[src/rtl/code_fetch_ctrl_pkg.sv]
// Shared definitions for the instruction-fetch sequencer: state encodings,
// the bubble encoding and the default halt sentinel.
package code_fetch_ctrl_pkg;

    typedef enum logic [1:0] {
        RUN  = 2'd0,
        HALT = 2'd1,
        LOAD = 2'd2
    } fetch_state_t;

    localparam logic [31:0] NOP_INSTR          = 32'h0000_0000;
    localparam logic [31:0] HALT_INSTR_DEFAULT = 32'hFFFF_FFFF;

endpackage

[src/rtl/code_fetch_ctrl.sv]
// Instruction-fetch sequencer: owns the code memory port, steps the PC,
// handles stalls/redirects/halt, lets a program loader take the memory,
// and holds the IF/ID pipeline register.
module code_fetch_ctrl
    import code_fetch_ctrl_pkg::*;
#(
    parameter int          ADDR_W     = 8,
    parameter logic [31:0] RESET_PC   = 32'h0,
    parameter logic [31:0] HALT_INSTR = HALT_INSTR_DEFAULT
) (
    input  logic              clk,
    input  logic              rst,
    output logic [31:0]       mem_addr_o,
    input  logic [31:0]       mem_rdata_i,
    output logic              mem_we_o,
    output logic [31:0]       mem_wdata_o,
    input  logic              stall_i,
    input  logic              redirect_i,
    input  logic [31:0]       redirect_pc_i,
    input  logic              load_req_i,
    input  logic              load_we_i,
    input  logic [ADDR_W-1:0] load_addr_i,
    input  logic [31:0]       load_wdata_i,
    output logic              load_gnt_o,
    output logic [31:0]       ifid_instr_o,
    output logic [31:0]       ifid_pc_o,
    output logic              ifid_valid_o,
    output logic              halted_o
);

    fetch_state_t      state_q, state_d;
    logic [ADDR_W-1:0] pc_q, pc_d;
    logic [31:0]       instr_q, instr_d;
    logic [ADDR_W-1:0] ifid_pc_q, ifid_pc_d;
    logic              valid_q, valid_d;
    logic [ADDR_W-1:0] redirect_target;
    logic [ADDR_W-1:0] fetch_addr;
    logic              unused_redirect_hi;

    // Redirect targets are word addresses truncated to the memory size.
    assign redirect_target    = redirect_pc_i[ADDR_W-1:0];
    assign unused_redirect_hi = ^redirect_pc_i[31:ADDR_W];

    // Grant and halt flags are pure decodes of the registered state, so they
    // change exactly one cycle after the transition is decided.
    assign load_gnt_o = (state_q == LOAD);
    assign halted_o   = (state_q == HALT);

    // The loader sees the memory directly while granted; the write strobe is
    // combinational so a write in a reset cycle still lands.
    assign fetch_addr  = load_gnt_o ? load_addr_i : pc_q;
    assign mem_addr_o  = {{(32-ADDR_W){1'b0}}, fetch_addr};
    assign mem_we_o    = load_gnt_o & load_we_i;
    assign mem_wdata_o = load_wdata_i;

    assign ifid_instr_o = instr_q;
    assign ifid_pc_o    = {{(32-ADDR_W){1'b0}}, ifid_pc_q};
    assign ifid_valid_o = valid_q;

    // Next-state, next-PC and next-IF/ID decision with the per-state priority
    // redirect > load entry > halt detect > stall > advance.
    always_comb begin
        state_d   = state_q;
        pc_d      = pc_q;
        instr_d   = instr_q;
        ifid_pc_d = ifid_pc_q;
        valid_d   = valid_q;
        case (state_q)
            RUN: begin
                if (redirect_i) begin
                    pc_d    = redirect_target;
                    instr_d = NOP_INSTR;
                    valid_d = 1'b0;
                end else if (load_req_i) begin
                    instr_d = NOP_INSTR;
                    valid_d = 1'b0;
                    state_d = LOAD;
                end else if (!stall_i && mem_rdata_i == HALT_INSTR) begin
                    instr_d = NOP_INSTR;
                    valid_d = 1'b0;
                    state_d = HALT;
                end else if (!stall_i) begin
                    instr_d   = mem_rdata_i;
                    ifid_pc_d = pc_q;
                    valid_d   = 1'b1;
                    pc_d      = pc_q + 1'b1;
                end
            end
            HALT: begin
                if (redirect_i) begin
                    pc_d    = redirect_target;
                    state_d = RUN;
                end else if (load_req_i) begin
                    state_d = LOAD;
                end
            end
            LOAD: begin
                if (!load_req_i) begin
                    pc_d    = RESET_PC[ADDR_W-1:0];
                    state_d = RUN;
                end
            end
            default: begin
                state_d = RUN;
            end
        endcase
    end

    // State, PC and IF/ID registers with synchronous reset.
    always_ff @(posedge clk) begin
        if (rst) begin
            state_q   <= RUN;
            pc_q      <= RESET_PC[ADDR_W-1:0];
            instr_q   <= NOP_INSTR;
            ifid_pc_q <= '0;
            valid_q   <= 1'b0;
        end else begin
            state_q   <= state_d;
            pc_q      <= pc_d;
            instr_q   <= instr_d;
            ifid_pc_q <= ifid_pc_d;
            valid_q   <= valid_d;
        end
    end

endmodule

[config.mk]
export PLATFORM = asap7
export DESIGN_NAME = code_fetch_ctrl
export DESIGN_NICKNAME = d
export VERILOG_FILES = /design/src/rtl/code_fetch_ctrl_pkg.sv /design/src/rtl/code_fetch_ctrl.sv
export SDC_FILE = /design/constraint.sdc
export NUM_CORES = 1
export LEC_CHECK = 0
export ABC_AREA = 0
export BUFFER_PORTS_ARGS = -buffer_cell BUFx2_ASAP7_75t_R
export CORE_UTILIZATION = 46
export CORNER = BC
export CTS_CLUSTER_DIAMETER = 20
export DETAILED_ROUTE_END_ITERATION = 16
export PLACE_DENSITY = 0.88
export SYNTH_ARGS = -nofsm -noshare
export SYNTH_HDL_FRONTEND = slang
export SYNTH_SLANG_ARGS = --single-unit
[constraint.sdc]
# times in ps, capacitances in fF
create_clock -name clk -period 360 [get_ports clk]
set_clock_uncertainty 5 [all_clocks]
set_input_delay 72 -clock clk [delete_from_list [all_inputs] [get_ports clk]]
set_output_delay 72 -clock clk [all_outputs]
set_load 0.5 [all_outputs]
==> results.toml, run 1 <==
[critical_path]
critical_path_buf_inv_count = 2
slowest_stage = "DFFHQNx1"
rr_worst_depth = 6
crit_end = "mem_addr_o[0]"
cp.depth = 5
startpoint_type = "register"
r2r_setup_slack_ps = 122
arrival_ps = 221
criticalPathCategory = "reg -> out"
startpoint = "state_q[1]$_SDFFE_PP0P_"
crit_chain = "INVx1, AND2x2, NOR2x1, AO21x1, BUFx2"
r2r-end = "pc_q[3]$_SDFFE_PP0P_"
endpoint_kind = "output port"
critPathRequiredTime_ps = 283
cp_max_fo = 20
crit_path_max_incr_delay_ps = 64
r2r_start = "state_q[1]$_SDFFE_PP0P_"
cp_top_family = "flip-flops"

[routing]
via_count = 3246
dr.pass1.iters = 4
drt_iter0_drc = 97
post-route-drc-count = 0
ant_nets = 0
dr_wl_m3_um = 398
routedWlPerCell_um = 1.84
dr_wl_m4_um = 149
via_per_inst = 6.64
routed_wl_um = 898
wl_m2_um = 295
top_layer_used = "M6"

[die]
core-area_um2 = 86.8
die_y_um = 11.5
ios = 242
placementRows = 34
initial_core_util = 0.477
die_w_um = 11.5
dieArea_um2 = 132

[sta]
rsz0062_at_grt = "false"
finalMaxSlewViolations = 0
fin_tns_setup_ps = 0
setup-violations-final = 0
finalHoldViolCount = 0
timing.final.ws_setup_ps = 61.7
min_period_ps = 298
fmax_mhz = 3350
slew_headroom = 0.755
holdWs_ps = 35.9
fin_crit_sh = 0.829
tightest_slew_ps = 78.5

[synth]
ys_ff_latch = 51
synthDistinctLibCells = 35
synth_top_area_cell = "DFFHQNx1"
synth_top_cells_by_count = "BUFx2, INVx1, DFFHQNx1, AO32x1, AO21x1"
seq_area_frac_synth = 0.360
postSynthCellCount = 361
yosysMostFrequentCell = "BUFx2"
synth_top_area_share = 0.360
synth-main-ff-cell = "DFFHQNx1"
ys_async_sr_fraction = 0
syn_area_um2 = 41.4
yosys_warnings = 1
ys_top_cells_by_area = "DFFHQNx1, BUFx2, AO32x1"
syn_avg_cell_area_um2 = 0.115

[final_layout]
diodes = 0
fin_util = 0.531
fillerInstances = 500
stdcell_count = 489
regArea_um2 = 14.9
multiInputGateArea_um2 = 16.2
synthToLayoutAreaGrowth_pct = 11.4
drive_above_1_share = 0.359
nets = 530

[power_and_ir_drop]
sequentialPowerShare = 0.564
intPower_mw = 0.292
p_per_area_nw_per_um2 = 8830
combPwrFrac = 0.184
p_leak_nw = 26.4
p_sw_mw = 0.115
power.share.clock = 0.252
ir_worst_vdd_mv = 2.54
swShare = 0.282

[clock_tree]
clockBufferDepth = 2
post_cts_resize_count = 0
insertion_delay_ps = 42
clock_sinks = 51
numCtsBuffers = 5
cts_setup_buffers = 0
cts_tree = "built"
cts-htree-levels = 2
hold_buffers = 0
cts.clk_slew.worst_paths_ps = 34
cts_root_buffer = "BUFx2"

[grt]
grt_usage = 0.0791
grt_max_degree = 51
overflow = 0
grt_pass1_wl_um = 1390
grt_pass1_vias = 3024

[min_path]
min_path_type = "in -> reg"
worstHoldStart = "load_req_i"

[run_status]
outcome = "completed"

[placement]
portBuffers = 105
dpl_worst_slack_ps = 82.6
dp_cells = 481
gp_congestion = 0.566
dp_hpwl_um = 713

[flow_run]
max-cap-violations = 0
## worst min-delay path by stage
stage | endpoint | cells after the start
2_1_floorplan | ifid_pc_q[4]$_SDFFE_PP0P_ | 2
3_3_place_gp | ifid_pc_q[4]$_SDFFE_PP0P_ | 2
3_5_place_dp | ifid_pc_q[4]$_SDFFE_PP0P_ | 2
4_1_cts | state_q[1]$_SDFFE_PP0P_ | 2
5_1_grt | state_q[1]$_SDFFE_PP0P_ | 2
6_report | state_q[1]$_SDFFE_PP0P_ | 2
## cell type report
type,instances,share of cell area
multi-input combinational,152,0.352
sequential,51,0.323
tap,68,0.0430
inverter,55,0.0525
clock buffer,7,0.0120
tie,48,0.0456
timing repair buffer,107,0.170
clock inverter,1,0.00222
## flip-flops by register name, summed over array words and instances (netlist names)
register / flops
ifid_instr_o: 32
ifid_pc_q: 8
ifid_valid_o: 1
pc_q: 8
state_q: 2
## power groups by stage
stage / Sequential [mW] / Clock, mW / Combinational [mW]
2_1_floorplan: 0.235 / 0 / 0.0715
3_3_place_gp: 0.237 / 0 / 0.0732
3_5_place_dp: 0.238 / 0 / 0.0742
4_1_cts: 0.229 / 0.104 / 0.0743
5_1_grt: 0.230 / 0.110 / 0.0789
6_report: 0.229 / 0.102 / 0.0749
## logic make-up after synthesis
logic type | Yosys count | synth area share
and+or+nand+nor | 61 | 0.144
other | 1 | 0.00106
buffers and inverters | 157 | 0.247
xor gates and xnor gates | 4 | 0.0159
DFF | 51 | 0.360
AOI/OAI and AO/OA | 87 | 0.232
## worst register-to-register path, delay by kind of cell, from the launching register on
family,cells,stage delay [ps]
compound gates,2,52
simple gates,2,67
flops,1,65
buf+inv,2,38
## per-layer routing
metal / GRT usage / up-vias
M7: 0 / -
M6: 0.00334 / 0
M5: 0.0271 / 14
M4: 0.0565 / 128
M3: 0.146 / 311
M2: 0.159 / 1581
M1: - / 1212
## metrics by stage
stage	cell area [um2]	power [mW]
after floorplan	43.4	0.306
after global placement	45.4	0.311
after detailed placement	45.4	0.312
after CTS	46.1	0.408
after global routing	46.1	0.419
final	46.1	0.407
## placed cells by master, fill, tap and decap left out, drive strengths merged, types with 2 or more instances in the layout
master	instances
OA21	6
AO21	23
XNOR2	3
AOI21	4
NAND2	11
AND3	7
NOR2	11
AND2	7
OR2	2
DFFHQN	51
AO32	34
OA211	9
AOI22	3
INV	56
BUF	114
OR3	8
TIELO	48
AND4	10
AND5	3
OAI21	6
Note: power is estimated with default switching activity, not from simulation.
==> inputs of run 2 (changes only) <==
- CORE_UTILIZATION: 46 -> 39
- PLACE_DENSITY: 0.88 -> 0.79
- clock period: 360 -> 260 ps (I/O delays scaled with it)
==> run 2 against run 1 <==
Effect of this change: clock power is 87% higher; sequential power is 38% higher; die area is 15% higher; global-route usage is 1.0 points lower; final cell count is 2.0% higher; wire length is 1.1% higher; combinational power is 44% higher; via count is 1.1% lower; core utilization is 7.1 points lower; critical path type unchanged; setup slack worse by 45 ps.
==> results.toml, run 2 (same netlist as run 1, synthesis figures left out) <==
[run_status]
outcome = "completed"

[grt]
grt_pass1_vias = 3017
grt_usage = 0.0692
grt_pass1_wl_um = 1360
grt_max_degree = 34
overflow = 0

[sta]
slew_headroom = 0.763
setup-violations-final = 0
rsz0062_at_grt = "false"
finalHoldViolCount = 0
fmax_mhz = 4110
finalMaxSlewViolations = 0
tightest_slew_ps = 75.9
min_period_ps = 243
fin_tns_setup_ps = 0
fin_crit_sh = 0.936

[die]
initial_core_util = 0.404
dieArea_um2 = 151
placementRows = 37
core-area_um2 = 102
die_y_um = 12.3
die_w_um = 12.3
ios = 242

[final_layout]
nets = 534
multiInputGateArea_um2 = 16.3
largest_reg_flops = 32
drive_above_1_share = 0.365
regArea_um2 = 14.9
synthToLayoutAreaGrowth_pct = 14.1
mostFrequentLayoutCells = "BUFx2, INVx1, DFFHQNx1"
final_common_cell = "BUFx2"
fin_util = 0.460
diodes = 0
fillerInstances = 510

[critical_path]
r2r_start = "state_q[0]$_SDFFE_PP0P_"
rr_worst_depth = 6
criticalPathCategory = "reg -> out"
startpoint_type = "register"
arrival_ps = 186
r2r_setup_slack_ps = 36
critPathRequiredTime_ps = 203
r2r-end = "pc_q[6]$_SDFFE_PP0P_"
endpoint_kind = "output port"
cp_max_fo = 20

[placement]
portBuffers = 105
dp_hpwl_um = 734
gp_congestion = 0.574

[min_path]
min_path_cells = 2
min_path_type = "in -> reg"
worstHoldStart = "load_req_i"
min_to = "state_q[1]$_SDFFE_PP0P_"

[clock_tree]
cts_setup_buffers = 0
hold_buffers = 0
numCtsBuffers = 5
post_cts_resize_count = 0
cts_tree = "built"
cts.clk_slew.worst_paths_ps = 37
cts_root_buffer = "BUFx2"
cts-htree-levels = 2
clock_sinks = 51
insertion_delay_ps = 44
clockBufferDepth = 2

[routing]
routedWlPerCell_um = 1.82
routed_wl_um = 908
via_count = 3209
dr.pass1.iters = 4
drt_iter0_drc = 66
via_per_inst = 6.43
ant_nets = 0
post-route-drc-count = 0

[power_and_ir_drop]
p_leak_nw = 27.2
ir_worst_vdd_mv = 4.44
p_per_area_nw_per_um2 = 13000

[flow_run]
max-cap-violations = 0
## run 2: cell count changes in the layout (fill, tap and decap cells not counted), sizes merged
cell	before	now
BUF	114	117
CKINVDC	0	1
## run 2: worst max-delay path by stage
stage                                        from                    to  slack, ps  cells past startpoint
after floorplan           state_q[1]$_SDFFE_PP0P_         mem_addr_o[6]         43                      7
after global placement             mem_rdata_i[3]  pc_q[7]$_SDFFE_PP0P_         24                      7
after detailed placement           mem_rdata_i[3]  pc_q[6]$_SDFFE_PP0P_         24                      7
after CTS                 state_q[0]$_SDFFE_PP0P_         mem_addr_o[0]          2                      4
after global routing      state_q[0]$_SDFFE_PP0P_         mem_addr_o[6]         10                      4
final                     state_q[0]$_SDFFE_PP0P_         mem_addr_o[5]         17                      4
## run 2: worst max-delay path, stage by stage (launching register included)
cell	delay (ps)
DFFHQNx1	63
AND2x4	33
NOR2x1	11
AO21x1	17
BUFx2	13
## run 2: per-layer routing
metal,part of all wire,wire (um),GRT usage
M2,0.32,287,0.132
M4,0.20,178,0.0617
M3,0.41,372,0.118
M5,0.076,69,0.0327
M6,0,0,0.00168
M7,0,0,0
## run 2: metrics by stage
step | setup slack, ps | cell area (um2) | std cells | power [mW] | hold slack (ps)
after global placement | 24.1 | 45.9 | 491 | 0.432 | 38.1
after CTS | 2.12 | 47.1 | 499 | 0.616 | 13.2
final | 16.6 | 47.2 | 499 | 0.615 | 13.4
after global routing | 9.60 | 47.2 | 499 | 0.632 | 11.9
after detailed placement | 24.2 | 45.9 | 491 | 0.434 | 38.4
after floorplan | 43.3 | 43.4 | 408 | 0.424 | 36.8
## run 2: area by class of cell
| cell class | count | share of cell area |
|---|---|---|
| Inverter | 55 | 0.0513 |
| Clock buffer | 6 | 0.0170 |
| Clock inverter | 2 | 0.00834 |
| Tap cell | 74 | 0.0457 |
| Sequential cell | 51 | 0.315 |
| Tie cell | 48 | 0.0445 |
| Multi-Input combinational cell | 152 | 0.345 |
| Timing Repair Buffer | 111 | 0.173 |
## run 2: power by group
part	switching, mW	total [mW]	internal, mW
Combinational	0.0536	0.108	0.0545
Sequential	0.00788	0.316	0.308
Clock	0.106	0.191	0.0848
==> inputs of run 3 (changes only) <==
- GPL_TIMING_DRIVEN: unset -> 0
==> run 3 against run 2 <==
Effect of this change: non-clock buffer count up 124; final area is 19% higher; die area unchanged; combinational power rose by 40%; clock power decreased by 28%; setup slack got worse by 0.15 ps; core utilization rose by 8.8 points; global-route usage grew 1.5 points; largest power group unchanged.
==> results.toml, run 3 (same netlist as run 1, synthesis figures left out) <==
[run_status]
outcome = "completed"

[sta]
min_period_ps = 244
finalMaxSlewViolations = 0
finalHoldViolCount = 0
setup-violations-final = 0
tightest_slew_ps = 65.4
holdWs_ps = 15.7
slew_headroom = 0.796
fin_crit_sh = 0.937
fin_tns_setup_ps = 0
rsz0062_at_grt = "false"
fmax_mhz = 4110

[final_layout]
largest_reg_flops = 32
final_common_cell = "BUFx2"
fin_util = 0.548
synthToLayoutAreaGrowth_pct = 35.8
mostFrequentLayoutCells = "BUFx2, INVx1, DFFHQNx1"
diodes = 0
nets = 658
stdcell_count = 623
drive_above_1_share = 0.510

[critical_path]
slowest_stage = "DFFHQNx1"
cp_max_fo = 20
rr_worst_depth = 6
critical_path_buf_inv_count = 3
startpoint_type = "register"
crit_chain = "BUFx3, INVx2, AND2x4, NOR2x1, AO21x1, BUFx2"
criticalPathCategory = "reg -> out"
critPathRequiredTime_ps = 203
cp_top_family = "buffers and inverters"
arrival_ps = 187
endpoint_kind = "output port"
crit_path_max_incr_delay_ps = 39
cp.depth = 6

[routing]
dr.pass1.iters = 4
via_per_inst = 5.89
routedWlPerCell_um = 1.74
ant_nets = 0
drt_iter0_drc = 130
routed_wl_um = 1090
post-route-drc-count = 0
via_count = 3667

[power_and_ir_drop]
ir_worst_vdd_mv = 3.54
power.share.clock = 0.228
p_per_area_nw_per_um2 = 10700
power_mw = 0.604
sequentialPowerShare = 0.521
p_leak_nw = 34.2
p_sw_mw = 0.172
intPower_mw = 0.432
swShare = 0.284
combPwrFrac = 0.251

[grt]
grt_max_degree = 17
grt_pass1_wl_um = 1650
use_m3 = 0.153
grt_usage = 0.0840
top_usage_layer = "M2"
m2_usage = 0.158
overflow = 0
grt_pass1_vias = 3620
m4_usage = 0.0667

[clock_tree]
cts_setup_buffers = 0
clock_sinks = 51
cts.clk_slew.worst_paths_ps = 33
numCtsBuffers = 5
hold_buffers = 0
cts_root_buffer = "BUFx2"
clockBufferDepth = 2
cts-htree-levels = 2
cts_tree = "built"
insertion_delay_ps = 42

[placement]
dp_cells = 617
gp_congestion = 0.571
dp_hpwl_um = 939
portBuffers = 135

[die]
initial_core_util = 0.404
die_w_um = 12.3
core-area_um2 = 102
ios = 242
placementRows = 37
dieArea_um2 = 151
die_y_um = 12.3

[min_path]
min_path_cells = 2
min_path_type = "in -> reg"

[flow_run]
max-cap-violations = 0
## run 3: cell count changes in the layout (fill, tap and decap cells not counted), sizes merged
| cell | before | now |
|---|---|---|
| BUF | 117 | 241 |
## run 3: power groups by stage
| stage | sequential (mW) | combinational (mW) | clock [mW] |
|---|---|---|---|
| after CTS | 0.315 | 0.151 | 0.140 |
| after global routing | 0.315 | 0.160 | 0.149 |
| after floorplan | 0.325 | 0.0990 | 0 |
| after global placement | 0.326 | 0.149 | 0 |
| after detailed placement | 0.326 | 0.151 | 0 |
| final | 0.315 | 0.151 | 0.138 |
## run 3: through the flow
stage	worst slack [ps]	cell area (um2)
6_report	16.4	56.2
5_1_grt	5.92	56.2
4_1_cts	2.88	56.3
3_5_place_dp	20.5	55.4
3_3_place_gp	21.1	55.4
2_1_floorplan	43.3	43.4
## run 3: layer usage
layer,share of wire,wire (um)
M5,0.084,91
M7,0,0
M6,0,0
M2,0.31,337
M3,0.42,459
M4,0.18,198
## run 3: path summary, 6_finish.rpt
kind                                                    start  slack (ps)                             to
worst max-delay path                  state_q[1]$_SDFFE_PP0P_          16                  mem_addr_o[3]
worst max register to register           pc_q[3]$_SDFFE_PP0P_          49           pc_q[7]$_SDFFE_PP0P_
worst min register to register  ifid_instr_o[30]$_SDFFE_PP0P_          40  ifid_instr_o[30]$_SDFFE_PP0P_
worst min-delay path                               load_req_i          16        state_q[1]$_SDFFE_PP0P_
## run 3: worst reg2reg max path, delay by kind of cell, from the launching register on
family | cells | stage delay, ps
compound gates | 2 | 35
simple gates | 3 | 90
flops | 1 | 55
xor+xnor | 1 | 20
## run 3: final cells by class
class | count | area, um2
buffer | 100 | 7.67
clock buffer | 6 | 0.437
clock inverter | 2 | 0.394
fill | 609 | 46.3
inverter | 55 | 2.43
multi-input combinational | 152 | 16.3
sequential | 51 | 14.9
tap | 74 | 2.16
tie | 48 | 2.10
timing repair buffer | 135 | 9.84
## run 3: timing repair
action	CTS	global route
pin swaps	0	0
resized for setup	3	0
setup endpoints to repair	9	1
